### src/rtl/button_event_decoder.sv
// -----------------------------------------------------------------------------
// button_event_decoder
// Turns a debounced, synchronous button level into one-cycle event strobes:
// press, release, single short press, long press and double click, plus a
// "held" level while a long press is in progress.
//
// state       | meaning
// ------------+-----------------------------------------------------------
// IDLE        | button released, no sequence in progress
// PRESSED1    | first press down, timing towards a long press
// WAIT_SECOND | first press released, timing the gap for a double click
// PRESSED2    | second press down, double click reported on its release
// LONG_HELD   | hold reached LONG_CYCLES, waiting for release
//
// Parameters:
//   LONG_CYCLES  hold duration (clk cycles) that qualifies a long press
//   GAP_CYCLES   maximum release-to-press gap (clk cycles) for a double click
//
// Ports:
//   clk            system clock, rising edge
//   rst            asynchronous, active-high reset
//   btn_level      debounced synchronous button level, active high
//   press_pulse    one-cycle strobe on each detected press
//   release_pulse  one-cycle strobe on each detected release
//   short_press    one-cycle strobe for a completed single short press
//   long_press     one-cycle strobe when a hold reaches LONG_CYCLES
//   double_click   one-cycle strobe for a completed double click
//   held           high while in LONG_HELD
// -----------------------------------------------------------------------------
module button_event_decoder #(
    parameter int unsigned LONG_CYCLES = 50_000_000,
    parameter int unsigned GAP_CYCLES  = 12_500_000
) (
    input  logic clk,
    input  logic rst,
    input  logic btn_level,
    output logic press_pulse,
    output logic release_pulse,
    output logic short_press,
    output logic long_press,
    output logic double_click,
    output logic held
);

    localparam int unsigned MAX_CYCLES = (LONG_CYCLES > GAP_CYCLES) ? LONG_CYCLES : GAP_CYCLES;
    localparam int unsigned CNT_W      = $clog2(MAX_CYCLES);

    localparam logic [CNT_W-1:0] LONG_TC = CNT_W'(LONG_CYCLES - 1);
    localparam logic [CNT_W-1:0] GAP_TC  = CNT_W'(GAP_CYCLES - 1);

    generate
        if (LONG_CYCLES < 2 || GAP_CYCLES < 2) begin : g_bad_params
            $error("button_event_decoder: LONG_CYCLES and GAP_CYCLES must both be >= 2");
        end
    endgenerate

    typedef enum logic [2:0] {
        IDLE        = 3'd0,
        PRESSED1    = 3'd1,
        WAIT_SECOND = 3'd2,
        PRESSED2    = 3'd3,
        LONG_HELD   = 3'd4
    } state_t;

    state_t           state;
    logic [CNT_W-1:0] cnt;
    logic             btn_d;
    logic             rise;
    logic             fall;

    assign rise = btn_level & ~btn_d;
    assign fall = ~btn_level & btn_d;

    // Edges are tested before terminal counts so a press/release landing on
    // the same edge as a timeout wins. The counter is cleared on every state
    // change and simply holds outside the two timed states.
    always_ff @(posedge clk or posedge rst) begin
        if (rst) begin
            state         <= IDLE;
            cnt           <= '0;
            btn_d         <= 1'b0;
            press_pulse   <= 1'b0;
            release_pulse <= 1'b0;
            short_press   <= 1'b0;
            long_press    <= 1'b0;
            double_click  <= 1'b0;
            held          <= 1'b0;
        end else begin
            btn_d         <= btn_level;
            press_pulse   <= rise;
            release_pulse <= fall;
            short_press   <= 1'b0;
            long_press    <= 1'b0;
            double_click  <= 1'b0;

            case (state)
                IDLE: begin
                    if (rise) begin
                        state <= PRESSED1;
                        cnt   <= '0;
                    end
                end

                PRESSED1: begin
                    if (fall) begin
                        state <= WAIT_SECOND;
                        cnt   <= '0;
                    end else if (cnt == LONG_TC) begin
                        state      <= LONG_HELD;
                        cnt        <= '0;
                        long_press <= 1'b1;
                        held       <= 1'b1;
                    end else begin
                        cnt <= cnt + 1'b1;
                    end
                end

                WAIT_SECOND: begin
                    if (rise) begin
                        state <= PRESSED2;
                        cnt   <= '0;
                    end else if (cnt == GAP_TC) begin
                        state       <= IDLE;
                        cnt         <= '0;
                        short_press <= 1'b1;
                    end else begin
                        cnt <= cnt + 1'b1;
                    end
                end

                PRESSED2: begin
                    if (fall) begin
                        state        <= IDLE;
                        cnt          <= '0;
                        double_click <= 1'b1;
                    end
                end

                LONG_HELD: begin
                    if (fall) begin
                        state <= IDLE;
                        cnt   <= '0;
                        held  <= 1'b0;
                    end
                end

                default: begin
                    state <= IDLE;
                    cnt   <= '0;
                    held  <= 1'b0;
                end
            endcase
        end
    end

endmodule

### config.mk
export PLATFORM = asap7
export DESIGN_NAME = button_event_decoder
export DESIGN_NICKNAME = d
export VERILOG_FILES = /design/src/rtl/button_event_decoder.sv
export SDC_FILE = /design/constraint.sdc
export NUM_CORES = 1
export LEC_CHECK = 0
export ABC_AREA = 1
export BUFFER_PORTS_ARGS = -buffer_cell BUFx2_ASAP7_75t_R
export CAP_MARGIN = 15
export CORE_ASPECT_RATIO = 1.25
export CORE_UTILIZATION = 59
export CORNER = TC
export DETAILED_ROUTE_END_ITERATION = 16
export PLACE_DENSITY = 0.9
export SKIP_LAST_GASP = 1
export SYNTH_ARGS = -nofsm -noshare
export SYNTH_HDL_FRONTEND = slang
export SYNTH_SLANG_ARGS = --single-unit
### constraint.sdc
# times in ps, capacitances in fF
create_clock -name clk -period 555 [get_ports clk]
set_clock_uncertainty 5 [all_clocks]
set_input_delay 138.75 -clock clk [delete_from_list [all_inputs] [get_ports clk]]
set_output_delay 138.75 -clock clk [all_outputs]
set_load 10 [all_outputs]
### Word level (Yosys, flattened, before mapping)

Cells that the tools add are included.

| word-level totals | value |
|---|---|
| word-level logic and storage cells | 60 |
| register bits after elaboration | 36 |
| output and inout port bits | 6 |

| cells by class | value |
|---|---|
| mux-type cells | 26 |
| reduce and logical (&&, ||, !) cells | 6 |
| bitwise gates (word level) | 5 |
| add/subtract/negate cells | 1 |
| equal/unequal tests | 13 |

Operators with widths:

| operator | count |
|---|---|
| two-way mux 26 bit | 6 |
| one-hot mux 26 bit (4 select lines) | 1 |
| adder 26 x 1 -> 26 bit, second input constant | 1 |
| == test 26 x 24 -> 1 bit, second input constant | 1 |
| == test 26 bit, second input constant | 1 |
| two-way mux 3 bit | 6 |
| one-hot mux 3 bit (4 select lines) | 1 |
| two-way mux 1 bit | 11 |
| != test 2 bit, second input constant | 4 |
| AND reduction 4 bit | 2 |
| == test 3 x 2 -> 1 bit, second input constant | 2 |
| != test 3 bit, second input constant | 2 |
| == test 3 x 1 -> 1 bit, second input constant | 1 |
| == test 3 bit, second input constant | 1 |
| zero test 3 bit | 1 |
| NOT 1 bit | 3 |
| one-hot mux 1 bit (3 select lines) | 1 |
| OR reduction 3 bit | 1 |
| AND 1 bit | 2 |
| != test 2 x 1 -> 1 bit, second input constant | 1 |
| AND reduction 2 bit | 1 |
| OR reduction 2 bit | 1 |

### Depth between registers and ports, before layout

Gate-level depths: netlist of the first run.

| depth | value |
|---|---|
| depth after elaboration | 4 |
| depth in mapped cells | 10 |
| depth with buffers taken out | 9 |

### Worst setup path before layout of the first run

Ideal clock, no wire load.

| path | value |
|---|---|
| path kind | input to register |
| from | input port btn_level |
| to | register cnt[17] |
| setup time | 18.8 ps |
| data required time | 531.2 ps |
| arrival | 323.0 ps |
| cell stages on the path | 7 |
| buffers on the path | 1 |
| setup slack | 208.1 ps |
| cell sequence | AND2x4 -> OR3x1 -> NAND2x2 -> BUFx6f -> NOR2x1 -> XOR2x2 -> AND2x2 |

| on the way | value |
|---|---|
| cells in the longest elaborated chain, start to end | 4 |

Ends and longest elaborated chain:

| element | line | source |
|---|---|---|
| start, declared | 36 | `input logic btn_level,` |
| NOT 1 bit | 72 | `assign fall = ~btn_level & btn_d;` |
| AND 1 bit | 72 |  |
| two-way mux 26 bit / != test 2 x 1 -> 1 bit (equally long branches) | - |  |
| one-hot mux 26 bit (4 select lines) / AND reduction 2 bit (equally long branches) | - |  |
| end signal, assigned | 114 | `cnt <= cnt + 1'b1;` |
| end signal, assigned | 127 | `cnt <= cnt + 1'b1;` |
| end, declared | 66 | `logic [CNT_W-1:0] cnt;` |

Parallel ways exist; a longest one is shown, timed or not.
A chain may end at the register's enable or synchronous reset.

### Final worst setup path of the first run

| path | value |
|---|---|
| from | input port btn_level |
| to | register cnt[15] |

RTL lines:

| element | line | source |
|---|---|---|
| AND 1 bit * | 71 | `assign rise = btn_level & ~btn_d;` |
| via rise | 68 | `logic rise;` |
| two-way mux 26 bit / != test 2 bit (equally long branches) | - |  |
| one-hot mux 26 bit (4 select lines) / AND reduction 2 bit (equally long branches) | - |  |

The timed path passes the listed nets; every way through them passes the cells marked *.

==> results of run 1 <==
kinds of logic (layout without fill, tap and decap cells):
| group | Yosys count | count (layout) | synth area share (%) |
|---|---|---|---|
| other cells | 1 | 36 | 0.113 |
| buf+inv | 43 | 54 | 6.63 |
| flops | 36 | 36 | 35.3 |
| simple gates | 148 | 148 | 38.6 |
| compound gates | 33 | 33 | 9.87 |
| xor+xnor | 23 | 23 | 9.53 |
routing by layer:
layer	up-vias	share of wire, %	track usage, %
M1	936	-	-
M2	1339	34	15.6
M3	110	58	18.5
M4	19	6.0	1.31
M5	0	2.3	1.94
M6	0	0	0
M7	-	0	0
layout make-up:
class	instances	area (um^2)
clock inverters	3	0.219
multi-input cells	204	22.4
inverters	36	1.62
fillers	331	21.4
clock buffers	5	0.365
repair buffers	10	0.758
well taps	66	1.92
tie cells	36	1.57
flip-flops and latches	36	13.6
sequential cells by signal, indices dropped and copies added, names as in the netlist:
signal and count:
btn_d 1, short_press 1, release_pulse 1, long_press 1, state 3, press_pulse 1, cnt 26, held 1
double_click 1
how the worst max path moves through the flow:
stage	start	to	slack, ps	depth (start not counted)
floorplan	btn_level	cnt[17]	208	7
global placement	btn_level	cnt[15]	138	8
finish	btn_level	cnt[15]	189	8
CTS	btn_level	cnt[15]	190	8
detailed placement	btn_level	cnt[15]	134	8
global route	state[1]	cnt[15]	182	8
placed cells by master, fill, tap and decap left out, drive strengths merged:
master and instances:
AND4 5, NAND2 46, DFFASRHQN 36, OAI21 21, OR4 1, NOR2 50
AOI22 1, OR3 2, TIEHI 36, AND3 9, OA21 2, AOI21 4
XOR2 19, NOR3 3, AOI211 1, BUF 15, NAND3 13, AND2 19
AO21 3, XNOR2 4, OA211 1, INV 39
per-stage QoR:
| stage | area, um^2 | setup slack, ps | cells | total power (uW) | util, % |
|---|---|---|---|---|---|
| finish | 42.5 | 189 | 396 | 209 | 66.5 |
| global route | 42.5 | 182 | 396 | 217 | 66.5 |
| floorplan | 40.2 | 208 | 319 | 170 | - |
| detailed placement | 42.0 | 134 | 388 | 171 | 65.6 |
| global placement | 42.0 | 138 | 388 | 170 | 65.6 |
| CTS | 42.5 | 190 | 396 | 209 | 66.5 |
power groups by stage:
stage               combinational, uW  sequential (uW)  clock (uW)
floorplan                         107             62.2           0
detailed placement                108             63.0           0
finish                            108             61.3        39.4
global placement                  107             63.0           0
global route                      114             61.7        41.8
CTS                               108             61.3        39.7
==> flow_metrics.env, run 1 <==
export IMPL_outcome="complete, no violations"
export IMPL_track_usage_pct=7.78
export IMPL_switching_share_pct=54.7
export IMPL_cts_hold_buf=0
export IMPL_synth_area_um2=38.7
export IMPL_pwr_share_clk_pct=18.9
export IMPL_cts_num_sinks=36
export IMPL_synth_main_ff_cell="DFFASRHQNx1"
export IMPL_cts_setup_buffers=0
export IMPL_die_h_um=11.1
export IMPL_p_leak_uw=0.0295
export IMPL_p_per_area_nw_per_um2=4910
export IMPL_yosysTopAreaCell="DFFASRHQNx1"
export IMPL_hold_path_class="flop to flop"
export IMPL_cts_max_level=2
export IMPL_critical_path_top_delay_family="simple AND/OR/NAND/NOR gates"
export IMPL_firstDrtPassIters=2
export IMPL_rows=33
export IMPL_syn_inst=284
export IMPL_wl_um=615
export IMPL_vias=2404
export IMPL_cts_root_buf="BUFx2"
export IMPL_start_util_pct=60.5
export IMPL_drtIter0Drc=44
export IMPL_r2r_end="cnt[15]"
export IMPL_finalCritPeriodShare_pct=66.0
export IMPL_core_um2=64.0
export IMPL_grt_first_pass_wirelength_um=1030
export IMPL_cts_repair_resized=0
export IMPL_whs_path_depth=1
export IMPL_ys_seq_elements=36
export IMPL_synth_commonest_cells="NOR2x1, NAND2x1, DFFASRHQNx1, INVx1, OAI21x1"
export IMPL_ys_warn_count=1
export IMPL_critical_path_class="input pin to flop"
export IMPL_wl_m2_um=207
export IMPL_wl_m4_um=37
export IMPL_hold_end="held"
export IMPL_yosysMostFrequentCell="NOR2x1"
export IMPL_r2r_start="state[1]"
export IMPL_end_kind="flop"
export IMPL_drive_above_1_share_pct=23.3
export IMPL_fin_nets=332
export IMPL_antenna_cells=0
export IMPL_synth_avg_cell_area_um2=0.136
export IMPL_drv_cap=0
export IMPL_clock_latency_ps=56
export IMPL_worst_pin_slew_ps=110
export IMPL_hold_violations=0
export IMPL_finalSetupViolations=0
export IMPL_cp_num_buf_inv=2
export IMPL_overflow=0
export IMPL_synth_top_area_share_pct=35.3
export IMPL_grt_max_degree=37
export IMPL_cts_root_to_sink_buffers=2
export IMPL_grt_pass1_vias=2281
export IMPL_die_w_um=9.24
export IMPL_syn2layout_area_growth_pct=9.95
export IMPL_whs_ps=51.6
export IMPL_gp_congestion=0.573
export IMPL_dieArea_um2=102
export IMPL_max_freq_mhz=2730
export IMPL_slew_limit_headroom_pct=65.6
export IMPL_vdd_drop_max_mv=2.84
export IMPL_p_int_uw=94.6
export IMPL_min_period_ps=366
export IMPL_crit_chain="BUFx2, AND2x4, OR3x1, NAND2x2, BUFx3, NOR2x1, XNOR2x2, AND2x2"
export IMPL_setup_tns_ps=0
export IMPL_async_flop_share_pct=100
export IMPL_synthTopCellsByArea="DFFASRHQNx1, NOR2x1, NAND2x1, XOR2x2, OAI21x1"
export IMPL_cts_buffers=5
export IMPL_hpwl_um=477
export IMPL_pwr_share_comb_pct=51.8
export IMPL_r2r_slack_ps=193
export IMPL_switchingPower_uw=114
export IMPL_drv_slew=0
export IMPL_rsz0062_at_grt="false"
export IMPL_hold_start="held"
export IMPL_io_pins=9
export IMPL_cp_slowest_stage_delay_ps=55
export IMPL_cp_max_fo=16
export IMPL_cp_arrival_ps=399
export IMPL_ant_nets=0
export IMPL_path_clk_slew_ps=39
export IMPL_drc_errors=0
export IMPL_yosysSeqAreaShare_pct=35.3
export IMPL_synthDistinctLibCells=30
export IMPL_worst_r2r_cell_count=8
export IMPL_cp_slowest_cell="NAND2x2"
export IMPL_via_per_inst=6.07
export IMPL_buffer_ports_inserted=8
export IMPL_seq_power_share_pct=29.3
export IMPL_critPathRequiredTime_ps=588
export IMPL_cts_tree="built"
export IMPL_routedWlPerCell_um=1.55
export IMPL_critPathLaunchType="input pin"
export IMPL_wl_m3_um=355
Power figures use the tool's default switching activity.
==> run 2, diff against run 1 <==
==> constraint.sdc (replaced) <==
# times in ps, capacitances in fF
create_clock -name clk -period 380 [get_ports clk]
set_clock_uncertainty 5 [all_clocks]
set_input_delay 95 -clock clk [delete_from_list [all_inputs] [get_ports clk]]
set_output_delay 95 -clock clk [all_outputs]
set_load 10 [all_outputs]
==> run 2 against run 1 <==
  * First-iteration DRC count down 11%
  * Via count down 0.37%
  * Non-clock buffer count up 1
  * Setup slack worse by 140 ps
  * Power up 52%
  * Core utilization up 0.36 points
  * Design area up 0.55%
  * Die area unchanged
  * Register-to-register slack worse by 150 ps
  * Critical path type is now flop to flop
  * Largest power group unchanged
==> flow_metrics.env, run 2 (synthesis gave the netlist of run 1 again) <==
export IMPL_antenna_cells=0
export IMPL_routedWlPerCell_um=1.55
export IMPL_worst_pin_slew_ps=115
export IMPL_rsz0062_at_grt="false"
export IMPL_hold_violations=0
export IMPL_drc_errors=0
export IMPL_grt_pass1_vias=2344
export IMPL_p_leak_uw=0.0299
export IMPL_ant_nets=0
export IMPL_cts_num_sinks=36
export IMPL_p_per_area_nw_per_um2=7430
export IMPL_overflow=0
export IMPL_path_clk_slew_ps=39
export IMPL_ff_latch_area_um2=13.6
export IMPL_clock_latency_ps=55
export IMPL_start_util_pct=60.5
export IMPL_track_usage_pct=8.11
export IMPL_drive_above_1_share_pct=23.6
export IMPL_setup_tns_ps=0
export IMPL_critPathLaunchType="flop"
export IMPL_cts_root_buf="BUFx2"
export IMPL_firstDrtPassIters=3
export IMPL_via_per_inst=6.03
export IMPL_vias=2395
export IMPL_vdd_drop_max_mv=3.14
export IMPL_core_um2=64.0
export IMPL_setup_ws_ps=44.1
export IMPL_critPathRequiredTime_ps=413
export IMPL_drtIter0Drc=39
export IMPL_gp_congestion=0.526
export IMPL_slew_limit_headroom_pct=64.2
export IMPL_hpwl_um=484
export IMPL_cts_buffers=5
export IMPL_cts_hold_buf=0
export IMPL_cp_arrival_ps=369
export IMPL_buffer_ports_inserted=8
export IMPL_largest_register_ffs=26
export IMPL_drv_cap=0
export IMPL_fillCellCount=326
export IMPL_max_freq_mhz=2980
export IMPL_die_h_um=11.1
export IMPL_io_pins=9
export IMPL_cts_root_to_sink_buffers=2
export IMPL_cts_tree="built"
export IMPL_cts_repair_resized=0
export IMPL_end_kind="flop"
export IMPL_critical_path_class="flop to flop"
export IMPL_cts_setup_buffers=0
export IMPL_wl_um=615
export IMPL_pre_cts_ws_ps=26.4
export IMPL_min_period_ps=336
export IMPL_fin_nets=333
export IMPL_drv_slew=0
export IMPL_die_w_um=9.24
export IMPL_multiInputGateArea_um2=22.4
export IMPL_dieArea_um2=102
export IMPL_largest_register="cnt"
export IMPL_outcome="complete, no violations"
export IMPL_grt_max_degree=37
export IMPL_fin_cells=397
export IMPL_finalSetupViolations=0
export IMPL_rows=33
export IMPL_place_inst=389
export IMPL_finalCritPeriodShare_pct=88.4
export IMPL_cts_max_level=2
export IMPL_grt_first_pass_wirelength_um=1050
export IMPL_top_regs="cnt (26), state (3)"
export IMPL_layout_common_cells="NOR2x1, NAND2x1, DFFASRHQNx1, TIEHIx1, INVx1"
export IMPL_syn2layout_area_growth_pct=10.6
export IMPL_cp_max_fo=14
export IMPL_hold_path_class="input pin to flop"
export IMPL_final_common_cell="NOR2x1"
## run 2: cell types whose count changed in the layout (fill, tap and decap cells not counted)
cell,before,now
BUFx3,2,3
INVx3,3,1
BUFx10,0,1
INVx4,0,1
## run 2: routing by layer
metal | wire length [um] | vias to the layer above | track usage (%)
M1 | - | 938 | -
M2 | 209 | 1335 | 16.6
M3 | 344 | 103 | 18.1
M4 | 43 | 19 | 1.70
M5 | 17 | 0 | 2.80
M6 | 0 | 0 | 0
M7 | 0 | - | 0
## run 2: through the flow
stage | power (uW) | hold WS (ps) | area (um^2) | util (%)
CTS | 319 | 32.0 | 42.8 | 66.8
floorplan | 248 | 51.0 | 40.2 | -
global placement | 251 | 53.2 | 42.0 | 65.7
finish | 318 | 32.9 | 42.8 | 66.8
global route | 330 | 30.1 | 42.8 | 66.8
detailed placement | 253 | 53.3 | 42.0 | 65.7
## run 2: final cells by class
| class | instances | area share [%] |
|---|---|---|
| inverter | 36 | 3.78 |
| tie | 36 | 3.68 |
| timing repair buffer | 11 | 1.98 |
| sequential | 36 | 31.9 |
| tap | 66 | 4.50 |
| clock inverter | 2 | 0.375 |
| clock buffer | 6 | 1.33 |
| multi-input combinational | 204 | 52.5 |
## run 2: final timing paths
kind,from,slack (ps),depth (start not counted),endpoint
worst max-delay path,state[2],44,7,cnt[16]
worst min-delay path,btn_level,33,1,btn_d
worst max register to register,state[2],44,7,cnt[16]
worst min register to register,held,51,1,held
max in group asynchronous,rst,268,3,cnt[8]
min in group asynchronous,rst,66,3,long_press
## run 2: report_power, final
part | total [uW] | switching (uW) | internal [uW]
sequential | 89.5 | 11.6 | 77.9
combinational | 161 | 114 | 46.7
clock | 67.5 | 40.8 | 26.7
total | 318 | 166 | 151
## run 2: worst max-delay path, stage by stage (launching register included)
cell and delay [ps]:
DFFASRHQNx1 86, INVx1 30, AND3x1 32, OAI21x1 22
NAND2x2 46, AOI21x1 36, NAND2x2 33, AND2x2 26
==> run 3, diff against run 2 <==
--- a/config.mk
+++ b/config.mk
@@ -5,14 +5,12 @@
 export SDC_FILE = /design/constraint.sdc
 export NUM_CORES = 1
 export LEC_CHECK = 0
-export ABC_AREA = 1
 export BUFFER_PORTS_ARGS = -buffer_cell BUFx2_ASAP7_75t_R
-export CAP_MARGIN = 15
 export CORE_ASPECT_RATIO = 1.25
 export CORE_UTILIZATION = 59
 export CORNER = TC
 export DETAILED_ROUTE_END_ITERATION = 16
-export PLACE_DENSITY = 0.9
+export PLACE_DENSITY = 0.91
 export SKIP_LAST_GASP = 1
 export SYNTH_ARGS = -nofsm -noshare
 export SYNTH_HDL_FRONTEND = slang
==> run 3 against run 2 <==
  * Final cell count fell by 19%
  * Via count decreased by 9.9%
  * Non-clock buffer count is 5 higher
  * Worst hold slack better by 9.7 ps
  * Fmax fell by 8.4%
  * Sequential share of layout area is 7.6 points higher
  * Core utilization is 3.0 points higher
  * Area after synthesis fell by 22%
  * Largest power group is now sequential cells
==> flow_metrics.env, run 3 <==
export IMPL_outcome="complete, no violations"
export IMPL_async_flop_share_pct=100
export IMPL_yosysTopAreaCell="DFFASRHQNx1"
export IMPL_worst_pin_slew_ps=114
export IMPL_setup_tns_ps=0
export IMPL_overflow=0
export IMPL_drive_above_1_share_pct=22.8
export IMPL_die_w_um=8.38
export IMPL_synth_main_ff_cell="DFFASRHQNx1"
export IMPL_cts_buffers=5
export IMPL_largest_register_ffs=26
export IMPL_top_regs="cnt (26), state (3)"
export IMPL_cts_max_level=2
export IMPL_start_util_pct=60.7
export IMPL_vias=2159
export IMPL_vdd_drop_max_mv=1.99
export IMPL_cts_num_sinks=36
export IMPL_yosysMostFrequentCell="DFFASRHQNx1"
export IMPL_fin_cells=321
export IMPL_hold_violations=0
export IMPL_whs_ps=42.7
export IMPL_die_h_um=9.98
export IMPL_via_per_inst=6.73
export IMPL_grt_pass1_vias=1949
export IMPL_p_leak_uw=0.0231
export IMPL_cts_hold_buf=0
export IMPL_drv_cap=0
export IMPL_drtIter0Drc=87
export IMPL_layout_common_cells="DFFASRHQNx1, TIEHIx1, INVx1"
export IMPL_cts_setup_buffers=0
export IMPL_synth_area_um2=30.0
export IMPL_io_pins=9
export IMPL_drc_errors=0
export IMPL_dieArea_um2=83.7
export IMPL_grt_first_pass_wirelength_um=868
export IMPL_core_um2=49.5
export IMPL_synth_commonest_cells="DFFASRHQNx1, INVx1, AND3x1, OR4x1"
export IMPL_cts_repair_resized=0
export IMPL_multiInputGateArea_um2=14.5
export IMPL_min_period_ps=367
export IMPL_yosysSeqAreaShare_pct=45.4
export IMPL_critPathLaunchType="flop"
export IMPL_switching_share_pct=39.0
export IMPL_firstDrtPassIters=2
export IMPL_ant_nets=0
export IMPL_path_clk_slew_ps=31
export IMPL_drv_slew=0
export IMPL_seq_power_share_pct=36.7
export IMPL_antenna_cells=0
export IMPL_max_freq_mhz=2730
export IMPL_hold_path_class="input pin to flop"
export IMPL_cts_tree="built"
export IMPL_end_kind="flop"
export IMPL_largest_register="cnt"
export IMPL_cp_arrival_ps=410
export IMPL_cts_root_buf="BUFx2"
export IMPL_p_int_uw=135
export IMPL_fin_util_pct=69.8
export IMPL_fillCellCount=246
export IMPL_rows=29
export IMPL_wl_um=526
export IMPL_ys_seq_elements=36
export IMPL_finalSetupViolations=0
export IMPL_pwr_share_clk_pct=29.8
export IMPL_buffer_ports_inserted=8
export IMPL_ys_warn_count=1
export IMPL_hpwl_um=395
export IMPL_cts_root_to_sink_buffers=2
export IMPL_synth_top_area_share_pct=45.4
export IMPL_syn2layout_area_growth_pct=14.9
export IMPL_p_per_area_nw_per_um2=6390
export IMPL_ff_latch_area_um2=13.6
export IMPL_finalCritPeriodShare_pct=96.5
export IMPL_cp_max_fo=26
export IMPL_critical_path_class="flop to flop"
export IMPL_synthDistinctLibCells=24
export IMPL_syn_inst=214
export IMPL_track_usage_pct=8.32
export IMPL_gp_congestion=0.523
export IMPL_grt_max_degree=37
export IMPL_rsz0062_at_grt="false"
export IMPL_critPathRequiredTime_ps=423
export IMPL_synth_avg_cell_area_um2=0.140
export IMPL_clock_latency_ps=52
export IMPL_synthTopCellsByArea="DFFASRHQNx1, OR4x1, OA211x2, OAI21x1, AND3x1"
export IMPL_routedWlPerCell_um=1.64
export IMPL_switchingPower_uw=86.1
export IMPL_pwr_share_comb_pct=33.4
export IMPL_place_inst=314
export IMPL_slew_limit_headroom_pct=64.2
export IMPL_fin_nets=266
run 3: cell type report:
class,instances,share of cell area (%)
inverters,26,3.29
multi-input cells,142,42.0
clock buffers,7,2.07
tie cells,36,4.56
flip-flops and latches,36,39.5
well taps,58,4.90
repair buffers,16,3.71
run 3: logic make-up after synthesis:
kind of cell | share of synthesized area, %
simple gates | 29.2
compound gates | 16.4
flops | 45.4
buf+inv | 6.21
xor+xnor | 2.67
other cells | 0.146
run 3: worst max-delay path, cell delays in order, from the launching register on:
cell and delay [ps]:
DFFASRHQNx1 80, OR5x1 56, OR5x1 46, OR4x1 46, AO221x2 69, OA211x2 58
run 3: worst paths after layout:
check / startpoint / to / slack, ps / cells past startpoint
setup / recovery: cnt[22] / cnt[12] / 13 / 5
max in group asynchronous: rst / cnt[2] / 266 / 3
min in group asynchronous: rst / cnt[5] / 67 / 3
setup reg to reg: cnt[22] / cnt[12] / 13 / 5
hold reg to reg: cnt[2] / cnt[2] / 69 / 2
hold / removal: btn_level / btn_d / 43 / 1
run 3: power groups by stage:
stage	Sequential (uW)	Combinational (uW)	Clock, uW
3_3_place_gp	83.3	72.8	0
4_1_cts	80.9	73.4	66.7
6_report	81.1	73.8	65.9
3_5_place_dp	83.4	73.2	0
2_1_floorplan	82.3	66.9	0
5_1_grt	81.4	76.8	69.4
run 3: through the flow:
stage               power, uW  instance area, um^2  worst slack (ps)
CTS                       221                 34.5              16.1
finish                    221                 34.5              13.2
global route              228                 34.5              6.06
global placement          156                 33.8              23.2
floorplan                 149                 31.6              48.7
detailed placement        157                 33.8              20.8
run 3: layer usage:
layer	vias up	track usage, %	part of all wire (%)	wire, um
M1	818	-	-	-
M2	1184	17.8	31	162
M3	143	18.1	57	298
M4	14	1.57	9.7	51
M5	0	2.87	2.5	13
M6	0	0	0	0
M7	-	0	0	0
